--- config.mk ---
export PLATFORM = ihp-sg13g2
export DESIGN_NAME = mod3_job_scheduler
export DESIGN_NICKNAME = d
export VERILOG_FILES = /design/src/rtl/mod3_job_scheduler.sv
export SDC_FILE = /design/constraint.sdc
export NUM_CORES = 1
export LEC_CHECK = 0
export BUFFER_PORTS_ARGS = -buffer_cell sg13g2_buf_1
export CORE_MARGIN = 20
export CORE_UTILIZATION = 40
export CTS_CLUSTER_SIZE = 7
export DETAILED_ROUTE_END_ITERATION = 8
export PLACE_DENSITY_LB_ADDON = 0.3
export SLEW_MARGIN = 20
export SYNTH_ARGS = -nofsm -noshare
export SYNTH_HDL_FRONTEND = slang
export SYNTH_SLANG_ARGS = --single-unit
export TNS_END_PERCENT = 10
--- constraint.sdc ---
create_clock -name clk -period 1.7 [get_ports clk]
set_input_delay 0.17 -clock clk [delete_from_list [all_inputs] [get_ports clk]]
set_output_delay 0.17 -clock clk [all_outputs]
set_load 0.01 [all_outputs]
--- src/rtl/mod3_job_scheduler.sv ---
// Round-robin front end that time-shares one bit-serial mod-3 engine between
// NREQ word-level requesters and returns each remainder tagged with its requester id.
module mod3_job_scheduler #(
    parameter int W    = 8,
    parameter int NREQ = 2,
    localparam int IDW = (NREQ > 1) ? $clog2(NREQ) : 1
) (
    input  logic              clk,
    input  logic              rst,
    input  logic [NREQ-1:0]   req_valid,
    input  logic [NREQ*W-1:0] req_data,
    output logic [NREQ-1:0]   req_ready,
    output logic              eng_clr,
    output logic              eng_bit,
    input  logic [1:0]        eng_rem,
    output logic              resp_valid,
    input  logic              resp_ready,
    output logic [IDW-1:0]    resp_id,
    output logic [1:0]        resp_rem,
    output logic              resp_div3,
    output logic              busy,
    output logic              mism
);
    localparam int CNTW = $clog2(W);

    typedef enum logic [1:0] {S_IDLE, S_SHIFT, S_WAIT, S_RESP} state_t;

    // valid/ready: a transfer happens on any rising edge where both are high;
    // req_valid/req_data and resp_* stay stable until their transfer completes.
    state_t          state, state_nxt;
    logic [IDW-1:0]  rr_ptr, id, grant, cand;
    logic [IDW:0]    sum;
    logic            any_valid;
    logic [W-1:0]    shreg, chk_word, chk_mod, word_sel;
    logic [CNTW-1:0] cnt;

    // Scan from highest offset down so the last hit is the first valid at/after rr_ptr.
    always_comb begin
        grant     = '0;
        any_valid = 1'b0;
        sum       = '0;
        cand      = '0;
        for (int k = NREQ - 1; k >= 0; k--) begin
            sum = {1'b0, rr_ptr} + (IDW+1)'(k);
            if (sum >= (IDW+1)'(NREQ))
                sum = sum - (IDW+1)'(NREQ);
            cand = sum[IDW-1:0];
            if (req_valid[cand]) begin
                grant     = cand;
                any_valid = 1'b1;
            end
        end
    end

    assign word_sel = req_data[int'(grant)*W +: W];
    assign chk_mod  = chk_word % W'(3);

    always_comb begin
        state_nxt = state;
        req_ready = '0;
        eng_clr   = 1'b1;
        eng_bit   = 1'b0;
        busy      = (state != S_IDLE);
        case (state)
            S_IDLE: begin
                if (any_valid && rst) begin
                    req_ready[grant] = 1'b1;
                    state_nxt        = S_SHIFT;
                end
            end
            S_SHIFT: begin
                eng_clr = 1'b0;
                eng_bit = shreg[W-1];
                if (cnt == '0)
                    state_nxt = S_WAIT;
            end
            S_WAIT: state_nxt = S_RESP;
            S_RESP: begin
                if (resp_ready)
                    state_nxt = S_IDLE;
            end
            default: state_nxt = S_IDLE;
        endcase
    end

    always_ff @(posedge clk) begin
        if (!rst) begin
            state      <= S_IDLE;
            rr_ptr     <= '0;
            id         <= '0;
            shreg      <= '0;
            chk_word   <= '0;
            cnt        <= '0;
            resp_valid <= 1'b0;
            resp_id    <= '0;
            resp_rem   <= 2'd0;
            resp_div3  <= 1'b0;
            mism       <= 1'b0;
        end else begin
            state <= state_nxt;
            case (state)
                S_IDLE: begin
                    if (any_valid) begin
                        shreg    <= word_sel;
                        chk_word <= word_sel;
                        id       <= grant;
                        cnt      <= CNTW'(W - 1);
                    end
                end
                S_SHIFT: begin
                    shreg <= shreg << 1;
                    if (cnt != '0)
                        cnt <= cnt - 1'b1;
                end
                S_WAIT: begin
                    resp_valid <= 1'b1;
                    resp_rem   <= eng_rem;
                    resp_div3  <= (eng_rem == 2'd0);
                    resp_id    <= id;
                    // Cross-check the engine against a direct modulo of the latched word.
                    if (eng_rem != chk_mod[1:0] || eng_rem == 2'd3)
                        mism <= 1'b1;
                end
                S_RESP: begin
                    if (resp_ready) begin
                        resp_valid <= 1'b0;
                        rr_ptr     <= (id == IDW'(NREQ - 1)) ? '0 : id + 1'b1;
                    end
                end
                default: ;
            endcase
        end
    end

endmodule

* Word level (Yosys, flattened, before mapping)
Index checks and enable logic that the tools add are counted.
** Cells by class
- Order comparisons :: 6
- Eq/ne operators :: 10
- $mul :: 0
- Mux-type cells :: 28
- Reduce and logical (&&, ||, !) cells :: 17
- Div/mod/pow operators :: 1
- Shifts and indexed selects :: 1
- Bitwise logic cells :: 0
- Add/sub/neg operators :: 5
** Operators by type and width (count)
- 8-bit case mux with 2 select lines :: 1
- 16-bit by 5-bit indexed part select with 8-bit output :: 1
- 1-bit 2-to-1 mux :: 15
- 2-bit 2-to-1 mux :: 5
- 2-bit != test (second input constant) :: 5
- 2-bit AND reduction :: 5
- 8-bit by 2-bit remainder unit with 8-bit output (second input constant) :: 1
- 8-bit 2-to-1 mux :: 1
- 2-bit case mux with 4 select lines :: 1
- 2-bit equality test (second input constant) :: 3
- 1-bit by 2-bit < comparator with 1-bit output (second input constant) :: 3
- 3-bit 2-to-1 mux :: 2
- 3-bit case mux with 2 select lines :: 1
- 3-bit AND reduction :: 2
- 2-bit nonzero test :: 3
- 2-bit logical NOT :: 2
- 3-bit logical NOT :: 1
- 3-bit nonzero test :: 1
- 3-bit by 1-bit subtractor with 3-bit output (second input constant) :: 1
- 1-bit by 1-bit adder with 2-bit output (second input constant) :: 1
- 2-bit by 1-bit equality test with 1-bit output (second input constant) :: 1
- 1-bit by 2-bit >= comparator with 1-bit output (second input constant) :: 1
- 2-bit >= comparator (second input constant) :: 1
- 1-bit logical AND :: 2
- 7 further kinds :: 8
** Word-level totals
- Memories kept :: 0
- Output and inout port bits :: 11
- Logic and storage cells :: 79
- Bits in latches :: 0
- Bits in writable memories :: 0
- Bits in read-only memories :: 0
- Bits in registers :: 29

* Logic depth before layout (Yosys ltp)
Gate-level depths: netlist of run 1.
- Depth in word-level cells :: 13
- Depth in mapped cells :: 9
- Depth with buffers taken out :: 8

* Worst setup path before layout of run 1
OpenSTA, ideal clock, no wires.
- Kind :: flip-flop to flip-flop
- From :: register chk_word[4]
- To :: register mism
- Required time :: 1.577 ns
- Path slack :: 0.402 ns
- Setup time :: 0.123 ns
- Buffers on the path :: 1
- Stages on the path, launching flop included :: 10
- Arrival time :: 1.175 ns
- Path through :: dfrbpq_1 buf_16 nor2b_1 a221oi_1 o21ai_1 a221oi_1 and3_1 a221oi_1 o21ai_1 o21ai_1
** Between the ends
- Cells in the longest elaborated chain, start to end :: 4
** RTL lines
- from (decl) :: RTL line 34 : logic [W-1:0] shreg, chk_word, chk_mod, word_sel;
- from (signal assigned) :: RTL line 105 : chk_word <= word_sel;
- 8-bit by 2-bit remainder unit with 8-bit output :: RTL line 56 : assign chk_mod = chk_word % W'(3);
- 2-bit != test :: RTL line 121 : if (eng_rem != chk_mod[1:0] || eng_rem == 2'd3)
- 1-bit logical OR :: RTL line 121
- 2-bit AND reduction (no line)
- to (signal assigned) :: RTL line 98 : mism <= 1'b0;
- to (signal assigned) :: RTL line 122 : mism <= 1'b1;
- to (decl) :: RTL line 22 : output logic mism
Every way passes these cells.
A chain may end at the register's enable or synchronous reset.

* Worst setup path after layout of run 1
Ends and elaborated chain as after synthesis.

==> impl_metrics.json, run 1 <==
{
  "post_cts_resized": 0,
  "critPathMaxFanout": 7,
  "grt_pass1_vias": 1600,
  "hold_class": "primary input to flop",
  "drt_iter0_drc": 94,
  "slew_headroom": 0.8700,
  "cts_setup_buffers": 0,
  "peakVddDrop_v": 0.004440,
  "area_growth_pct": 16.85,
  "hpwl_um": 4698,
  "worst_pin_slew_ps": 326.1,
  "dr.pass1.iters": 4,
  "startpoint_type": "flop",
  "hold_buffers": 0,
  "ant_nets": 0,
  "crit_chain": "buf_1 > nand2b_1 > mux2_1 > a21oi_1 > a221oi_1 > and3_1 > a221oi_1 > o21ai_1 > o21ai_1",
  "ioPinCount": 34,
  "synth-seq-cells": 29,
  "fillers": 497,
  "core_sq_um": 7804,
  "layout_min_cycle_time_ps": 1509,
  "vias": 1635,
  "seqCellArea_sq_um": 1421,
  "wire_per_inst_um": 20.56,
  "drive_above_1_share": 0.05536,
  "power.total_mw": 1.900,
  "setup_viol": 0,
  "place_congestion": 0.5250,
  "viasPerCell": 5.657,
  "die_area_sq_um": 16980,
  "power.share.clock": 0.195,
  "cts_tree": "done",
  "ys.warnings.count": 1,
  "status": "complete, no violations",
  "p_comb_frac": 0.223,
  "syn_area_per_cell_sq_um": 15.24,
  "fp.dieW_um": 130.3,
  "clock_latency_ps": 220,
  "p_sw_frac": 0.2487,
  "multi_input_area_sq_um": 1642,
  "wirelength_um": 5942,
  "port-buffer-count": 33,
  "grt_max_degree": 9,
  "period_share": 0.8877,
  "grt_use_total": 0.05045,
  "antenna_cells": 0,
  "setup_tns_ps": 0,
  "drv_fanout": 0,
  "path_buf_inv": 1,
  "slew_violations": 0,
  "fin_worst_skew_ps": 2.544,
  "clock-sinks": 29,
  "cp.required_ps": 1800,
  "tapCellCount": 0,
  "synthCells": 214,
  "max_freq_mhz": 662.6,
  "start_util": 0.4180,
  "pre_cts_ws_ps": 212.8,
  "synth_area_sq_um": 3262,
  "cts_htree_levels": 3,
  "worst_slack_ps": 190.9,
  "hold_viol": 0,
  "num-nets-final": 311,
  "drc": 0,
  "rsz0062_at_grt": "no",
  "power.density_nw_per_um2": 498.4,
  "yosysUniqueCellTypes": 29,
  "slowest_delay_ps": 270,
  "cp_slowest_cell": "a221oi_1",
  "grt_pass1_wl_um": 9676,
  "switchingPower_mw": 0.4725,
  "num_rows": 23,
  "power_frac_seq": 0.582,
  "clk_pin_slew_worst_paths_ps": 40,
  "hold-worst-slack_ps": 162.3,
  "path_delay_family": "compound AO/OA/AOI/OAI gates",
  "intPower_mw": 1.427,
  "crit_type": "flop to flop",
  "fp.dieH_um": 130.3,
  "cts_buffer_depth": 2,
  "crit_arrival_ps": 1610,
  "maxCapViolCount": 0,
  "numCtsBuffers": 9,
  "power_leakage_nw": 258.6,
  "yosysSeqAreaShare": 0.4355,
  "root_buffer": "buf_4",
  "grt_antenna_before_repair": 0,
  "crit_path_end_kind": "flop",
  "grt_overflow": 0
}
-- cells in the mapped netlist --
| cell | instances | area share |
|---|---|---|
| a21oi_1 | 29 | 0.081 |
| dfrbpq_1 | 29 | 0.44 |
| nor2_1 | 28 | 0.062 |
| nand2_1 | 23 | 0.051 |
| a221oi_1 | 13 | 0.058 |
| and2_1 | 10 | 0.028 |
| mux2_1 | 10 | 0.056 |
| nand3_1 | 9 | 0.025 |
| o21ai_1 | 9 | 0.025 |
| buf_1 | 7 | 0.016 |
| inv_1 | 7 | 0.012 |
| nand2b_1 | 7 | 0.019 |
| nor2b_1 | 7 | 0.019 |
| nor3_1 | 6 | 0.017 |
| and3_1 | 3 | 0.012 |
| buf_8 | 2 | 0.014 |
| nand3b_1 | 2 | 0.0078 |
| xnor2_1 | 2 | 0.0089 |
| a22oi_1 | 1 | 0.0033 |
| and4_1 | 1 | 0.0044 |
| buf_16 | 1 | 0.014 |
| inv_4 | 1 | 0.0033 |
| mux2_2 | 1 | 0.0061 |
| nor2_2 | 1 | 0.0033 |
| nor2b_2 | 1 | 0.0039 |
| nor4_2 | 1 | 0.0067 |
| or2_1 | 1 | 0.0028 |
| or2_2 | 1 | 0.0033 |
| tiehi | 1 | 0.0022 |
-- final timing paths --
check / from / endpoint / slack, ps / depth (start not counted)
worst max-delay path: chk_word[4]$_SDFFE_PN0P_ / mism$_SDFFE_PN0P_ / 190 / 9
worst min-delay path: eng_rem[0] / resp_rem[0]$_SDFFE_PN0P_ / 160 / 3
worst max register to register: chk_word[4]$_SDFFE_PN0P_ / mism$_SDFFE_PN0P_ / 190 / 9
worst min register to register: mism$_SDFFE_PN0P_ / mism$_SDFFE_PN0P_ / 280 / 2
-- power groups by stage --
stage	Sequential, mW	Combinational, mW	Clock [mW]
floorplan	1.10	0.342	0
global placement	1.11	0.414	0
detailed placement	1.11	0.422	0
CTS	1.11	0.426	0.382
global route	1.11	0.477	0.411
finish	1.11	0.424	0.370
-- placed cells by master, fill, tap and decap left out --
cell / count
a21oi_1: 29
a221oi_1: 13
a22oi_1: 1
and2_1: 10
and3_1: 3
and4_1: 1
buf_1: 44
buf_4: 9
buf_8: 1
dfrbpq_1: 29
inv_1: 10
inv_4: 1
mux2_1: 10
mux2_2: 1
nand2_1: 23
nand2b_1: 7
nand3_1: 9
nand3b_1: 2
nor2_1: 28
nor2_2: 1
nor2b_1: 7
nor2b_2: 1
nor3_1: 6
nor4_2: 1
o21ai_1: 9
or2_1: 1
or2_2: 1
tiehi: 29
xnor2_1: 2
-- per-stage QoR --
stage / util / instances / cell area, sq um
4_1_cts: 0.4885 / 289 / 3812
2_1_floorplan: - / 242 / 3466
6_report: 0.4885 / 289 / 3812
5_1_grt: 0.4885 / 289 / 3812
3_3_place_gp: 0.4697 / 277 / 3665
3_5_place_dp: 0.4697 / 277 / 3665
-- layer usage --
| layer | up-vias | track usage | wire, um | part of all wire |
|---|---|---|---|---|
| Metal1 | 893 | - | - | - |
| Metal2 | 722 | 0.1359 | 3410 | 0.57 |
| Metal3 | 20 | 0.07420 | 2430 | 0.41 |
| Metal4 | 0 | 0 | 102 | 0.017 |
| Metal5 | - | 0 | 0 | 0 |
-- registers in the layout (all words and copies together) (netlist names) --
signal	cells
cnt	3
resp_div3	1
mism	1
rr_ptr	1
state	2
resp_valid	1
shreg	8
resp_id	1
id	1
resp_rem	2
chk_word	8
-- layout make-up --
class | count | area share
multi-input cells | 166 | 0.4307
inverters | 8 | 0.01285
clock buffers | 9 | 0.03427
flip-flops and latches | 29 | 0.3727
tie cells | 29 | 0.05521
clock inverters | 3 | 0.004284
repair buffers | 45 | 0.08996
-- worst reg2reg max path, stage delays in order (launching register included) --
cell and delay (ps):
dfrbpq_1 240, buf_1 120, nand2b_1 110, mux2_1 130, a21oi_1 70, a221oi_1 270, and3_1 180, a221oi_1 80
o21ai_1 110, o21ai_1 70
-- cells by family after synthesis --
kind of cell	count (synthesis)	synth area share
multiplexers	11	0.06174
buffers and inverters	18	0.05896
flip-flops	29	0.4355
other	1	0.002225
XOR/XNOR	2	0.008899
AO/OA/AOI/OAI	52	0.1668
AND/OR/NAND/NOR	101	0.2659
No activity file was read; power rests on OpenSTA's default activity.
==> run 2, diff against run 1 <==
--- a/config.mk
+++ b/config.mk
@@ -8,9 +8,10 @@
 export BUFFER_PORTS_ARGS = -buffer_cell sg13g2_buf_1
 export CORE_MARGIN = 20
 export CORE_UTILIZATION = 40
+export CTS_BUF_LIST = sg13g2_buf_8
 export CTS_CLUSTER_SIZE = 7
 export DETAILED_ROUTE_END_ITERATION = 8
-export PLACE_DENSITY_LB_ADDON = 0.3
+export PLACE_DENSITY_LB_ADDON = 0.2
 export SLEW_MARGIN = 20
 export SYNTH_ARGS = -nofsm -noshare
 export SYNTH_HDL_FRONTEND = slang
==> run 2 against run 1 <==
Compared with the run above: non-clock buffer count is the same; count of clock-buffer cells in the layout is the same; cell count is the same; global-route usage is the same; register-to-register slack gained 80 ps; flip-flop and latch count is the same; design area grew 1.7%; critical endpoint unchanged; largest power group unchanged.
==> impl_metrics.json, run 2 (synthesized netlist as in run 1, its figures left out) <==
{
  "crit_arrival_ps": 1470,
  "worst_slack_ps": 274.4,
  "core_sq_um": 7804,
  "period_share": 0.8386,
  "drc": 0,
  "fp.dieW_um": 130.3,
  "post_cts_resized": 0,
  "cts_setup_buffers": 0,
  "drv_fanout": 0,
  "power.total_mw": 2.115,
  "path_buf_inv": 0,
  "layout_min_cycle_time_ps": 1426,
  "rsz0062_at_grt": "no",
  "ant_nets": 0,
  "hold_depth": 3,
  "root_buffer": "buf_8",
  "die_area_sq_um": 16980,
  "start_util": 0.4180,
  "pre_cts_ws_ps": 286.9,
  "critPathLaunch": "chk_word[5]$_SDFFE_PN0P_",
  "slew_headroom": 0.8957,
  "grt_max_degree": 9,
  "top_regs": "chk_word: 8 flops, shreg: 8 flops, cnt: 3 flops",
  "clk_pin_slew_worst_paths_ps": 20,
  "cts_htree_levels": 3,
  "max_freq_mhz": 701.4,
  "port-buffer-count": 33,
  "num_rows": 23,
  "maxCapViolCount": 0,
  "crit_chain": "nor2b_1 > a221oi_1 > o21ai_1 > a221oi_1 > and3_1 > a221oi_1 > o21ai_1 > o21ai_1",
  "power_leakage_nw": 254.5,
  "setup_tns_ps": 0,
  "clock-sinks": 29,
  "grt_pass1_wl_um": 9705,
  "cts_tree": "done",
  "r2r-start": "chk_word[5]$_SDFFE_PN0P_",
  "worst_pin_slew_ps": 261.4,
  "cp_slowest_cell": "a221oi_1",
  "reg2reg_depth": 8,
  "dr.pass1.iters": 4,
  "path_delay_family": "compound AO/OA/AOI/OAI gates",
  "startpoint_type": "flop",
  "hold_viol": 0,
  "crit_path_end_kind": "flop",
  "critPathMaxFanout": 8,
  "cts_buffer_depth": 2,
  "final_cell_mix": "45 x buf_1, 29 x a21oi_1, 29 x dfrbpq_1, 29 x tiehi, 28 x nor2_1",
  "path_depth": 8,
  "setup_viol": 0,
  "drive_above_1_share": 0.05190,
  "clock_latency_ps": 170,
  "hold_buffers": 0,
  "holdCritStartpoint": "eng_rem[0]",
  "power.density_nw_per_um2": 545.4,
  "fillers": 492,
  "fin_worst_skew_ps": 3.594,
  "hpwl_um": 4685,
  "ioPinCount": 34,
  "num-nets-final": 311,
  "grt_overflow": 0,
  "peakVddDrop_v": 0.003997,
  "viasPerCell": 5.606,
  "area_growth_pct": 18.85,
  "place_congestion": 0.4968,
  "crit_type": "flop to flop",
  "hold_class": "primary input to flop",
  "fp.dieH_um": 130.3,
  "wire_per_inst_um": 20.17,
  "tapCellCount": 0,
  "final_common_cell": "buf_1",
  "slew_violations": 0,
  "hold-worst-slack_ps": 216.8,
  "numCtsBuffers": 9,
  "antenna_cells": 0,
  "cp.required_ps": 1750,
  "slowest_delay_ps": 270,
  "grt_use_total": 0.05045,
  "status": "complete, no violations",
  "drt_iter0_drc": 112,
  "vias": 1620,
  "wirelength_um": 5830,
  "grt_pass1_vias": 1632,
  "grt_antenna_before_repair": 0
}
-- run 2: layout make-up --
type | instances | area [sq um] | area share
inverters | 8 | 48.99 | 0.01263
repair buffers | 45 | 326.6 | 0.08423
clock buffers | 9 | 212.3 | 0.05475
flip-flops and latches | 29 | 1421 | 0.3664
tie cells | 29 | 210.5 | 0.05428
clock inverters | 3 | 16.33 | 0.004212
multi-input cells | 166 | 1642 | 0.4235
-- run 2: worst register-to-register path: cells and delay by family, from the launching register on --
family           cells  stage delay (ps)
AND/OR/NAND/NOR      2              290
flip-flops           1              230
AO/OA/AOI/OAI        6              780
-- run 2: worst paths after layout --
path	endpoint	slack, ps
setup reg to reg	mism$_SDFFE_PN0P_	270
setup / recovery	mism$_SDFFE_PN0P_	270
hold reg to reg	mism$_SDFFE_PN0P_	280
hold / removal	resp_rem[0]$_SDFFE_PN0P_	220
-- run 2: per-stage QoR --
step,util,area [sq um],instances
2_1_floorplan,-,3466,242
3_3_place_gp,0.4676,3649,277
3_5_place_dp,0.4676,3649,277
4_1_cts,0.4969,3877,289
5_1_grt,0.4969,3877,289
6_report,0.4969,3877,289
-- run 2: where the power goes --
group / internal, mW / total (mW) / switching [mW]
Sequential: 1.05 / 1.11 / 0.0571
Clock: 0.392 / 0.590 / 0.198
Combinational: 0.179 / 0.417 / 0.238
-- run 2: layer usage --
metal / track usage / wire (um)
Metal5: 0 / 0
Metal4: 0 / 65
Metal3: 0.07011 / 2334
Metal2: 0.1414 / 3430
==> run 3, diff against run 2 <==
==> constraint.sdc (replaced) <==
create_clock -name clk -period 1.4 [get_ports clk]
set_input_delay 0.14 -clock clk [delete_from_list [all_inputs] [get_ports clk]]
set_output_delay 0.14 -clock clk [all_outputs]
set_load 0.01 [all_outputs]
==> run 3 against run 2 <==
Compared with the run above: flip-flop and latch count unchanged; sequential share of layout area down 0.44 points; hold slack worse by 30 ps; critical path depth up 1; count of clock-buffer cells in the layout unchanged; design area up 1.7%; first-iteration DRC count down 40%; worst setup slack worse by 210 ps; power up 23%; clock power up 22%; global-route usage down 0.24 points; largest power group unchanged.
==> impl_metrics.json, run 3 (synthesized netlist as in run 1, its figures left out) <==
{
  "status": "complete, no violations",
  "holdCritStartpoint": "eng_rem[0]",
  "fin_worst_skew_ps": 1.899,
  "power.total_mw": 2.592,
  "crit_chain": "nor2b_2 > a221oi_1 > o21ai_1 > a221oi_1 > buf_1 > a21oi_1 > a221oi_1 > o21ai_1 > o21ai_1",
  "drv_fanout": 0,
  "crit_arrival_ps": 1370,
  "final_cell_mix": "44 x buf_1, 29 x a21oi_1, 29 x tiehi, 28 x nor2_1, 25 x dfrbpq_1",
  "dr.pass1.iters": 4,
  "dp_cells": 279,
  "reg2reg_depth": 9,
  "num_rows": 23,
  "cts_buffer_depth": 2,
  "slowest_delay_ps": 200,
  "core_sq_um": 7804,
  "hold-path-endpoint": "resp_rem[0]$_SDFFE_PN0P_",
  "hold_buffers": 0,
  "cts_tree": "done",
  "grt_use_total": 0.04809,
  "wl_metal4_um": 73,
  "clk_pin_slew_worst_paths_ps": 20,
  "root_buffer": "buf_8",
  "slew_headroom": 0.8825,
  "fp.dieW_um": 130.3,
  "clock-sinks": 29,
  "critPathMaxFanout": 6,
  "grt_antenna_before_repair": 0,
  "drive_above_1_share": 0.09247,
  "ant_nets": 0,
  "drt_iter0_drc": 67,
  "grt_pass1_wl_um": 9252,
  "grt_overflow": 0,
  "cp.required_ps": 1430,
  "vias": 1600,
  "final_cells": 292,
  "cts_htree_levels": 3,
  "hpwl_um": 4657,
  "maxCapViolCount": 0,
  "start_util": 0.4180,
  "max_freq_mhz": 750.7,
  "fp.dieH_um": 130.3,
  "crit_type": "flop to flop",
  "area_growth_pct": 20.91,
  "power_leakage_nw": 258.2,
  "hold_class": "primary input to flop",
  "pre_cts_ws_ps": 22.04,
  "worst_pin_slew_ps": 294.7,
  "numCtsBuffers": 9,
  "clock_latency_ps": 170,
  "drc": 0,
  "grt_pass1_vias": 1591,
  "hold_viol": 0,
  "final_common_cell": "buf_1",
  "power.density_nw_per_um2": 657.2,
  "rsz0062_at_grt": "yes",
  "peakVddDrop_v": 0.003833,
  "routed-wl-metal3_um": 2374,
  "r2r-start": "chk_word[5]$_SDFFE_PN0P_",
  "tapCellCount": 0,
  "layout_min_cycle_time_ps": 1332,
  "place_congestion": 0.4965,
  "antenna_cells": 0,
  "port-buffer-count": 33,
  "top_regs": "chk_word: 8 flops, shreg: 8 flops, cnt: 3 flops",
  "cp_slowest_cell": "dfrbpq_2",
  "ioPinCount": 34,
  "die_area_sq_um": 16980,
  "startpoint_type": "flop",
  "crit_path_end_kind": "flop",
  "r2r-end": "mism$_SDFFE_PN0P_",
  "num-nets-final": 314,
  "ff2ff_setup_slack_ps": 70,
  "wl_metal2_um": 3334,
  "hold_depth": 3,
  "wire_per_inst_um": 19.80,
  "setup_viol": 0,
  "final_core_util": 0.5055,
  "grt_max_degree": 9,
  "wirelength_um": 5782,
  "viasPerCell": 5.479,
  "worst_slack_ps": 67.85,
  "period_share": 0.9515,
  "slew_violations": 0
}
## run 3: cell count changes in the layout (fill, tap and decap cells not counted), sizes merged
cell,change
buf,+3
## run 3: area by class of cell
class	instances	area [sq um]
Sequential cell	29	1428
Multi-Input combinational cell	166	1658
Tie cell	29	210.5
Fill cell	464	3859
Timing Repair Buffer	48	370.1
Clock inverter	3	16.33
Clock buffer	9	212.3
Inverter	8	48.99
## run 3: where the power goes
| group | internal (mW) | switching [mW] |
|---|---|---|
| registers | 1.28 | 0.0662 |
| logic | 0.233 | 0.297 |
| clock network | 0.476 | 0.241 |
| total | 1.99 | 0.604 |
## run 3: stage by stage
stage / hold WS (ps) / instance area [sq um] / TNS (ps)
finish: 186.4 / 3945 / 0
global route: 196.3 / 3945 / -30.93
CTS: 179.4 / 3912 / 0
detailed placement: 289.0 / 3683 / 0
global placement: 277.2 / 3683 / 0
floorplan: 227.1 / 3466 / 0
## run 3: metal layers
metal,track usage,up-vias,part of all wire
Metal4,0,0,0.013
Metal3,0.07298,22,0.41
Metal2,0.1265,675,0.58
Metal1,-,903,-
Metal5,0,-,0
## run 3: what timing repair did
item | 4_1_cts | 5_1_grt
setup buffers | 0 | 1
endpoints found under the setup margin | 0 | 1
resized for setup | 0 | 9
## run 3: how the worst max path moves through the flow
stage	startpoint	endpoint	slack (ps)
after global placement	chk_word[5]$_SDFFE_PN0P_	mism$_SDFFE_PN0P_	60
after CTS	chk_word[6]$_SDFFE_PN0P_	mism$_SDFFE_PN0P_	10
final	chk_word[5]$_SDFFE_PN0P_	mism$_SDFFE_PN0P_	70
after floorplan	chk_word[4]$_SDFFE_PN0P_	mism$_SDFFE_PN0P_	100
after detailed placement	chk_word[6]$_SDFFE_PN0P_	mism$_SDFFE_PN0P_	20
after global routing	chk_word[6]$_SDFFE_PN0P_	mism$_SDFFE_PN0P_	-30
## run 3: worst max-delay path, delay by kind of cell, from the launching register on
family                 cells  cell delay [ps]
DFF                        1              200
buffers and inverters      1              140
AOI/OAI and AO/OA          7              760
and+or+nand+nor            1              100
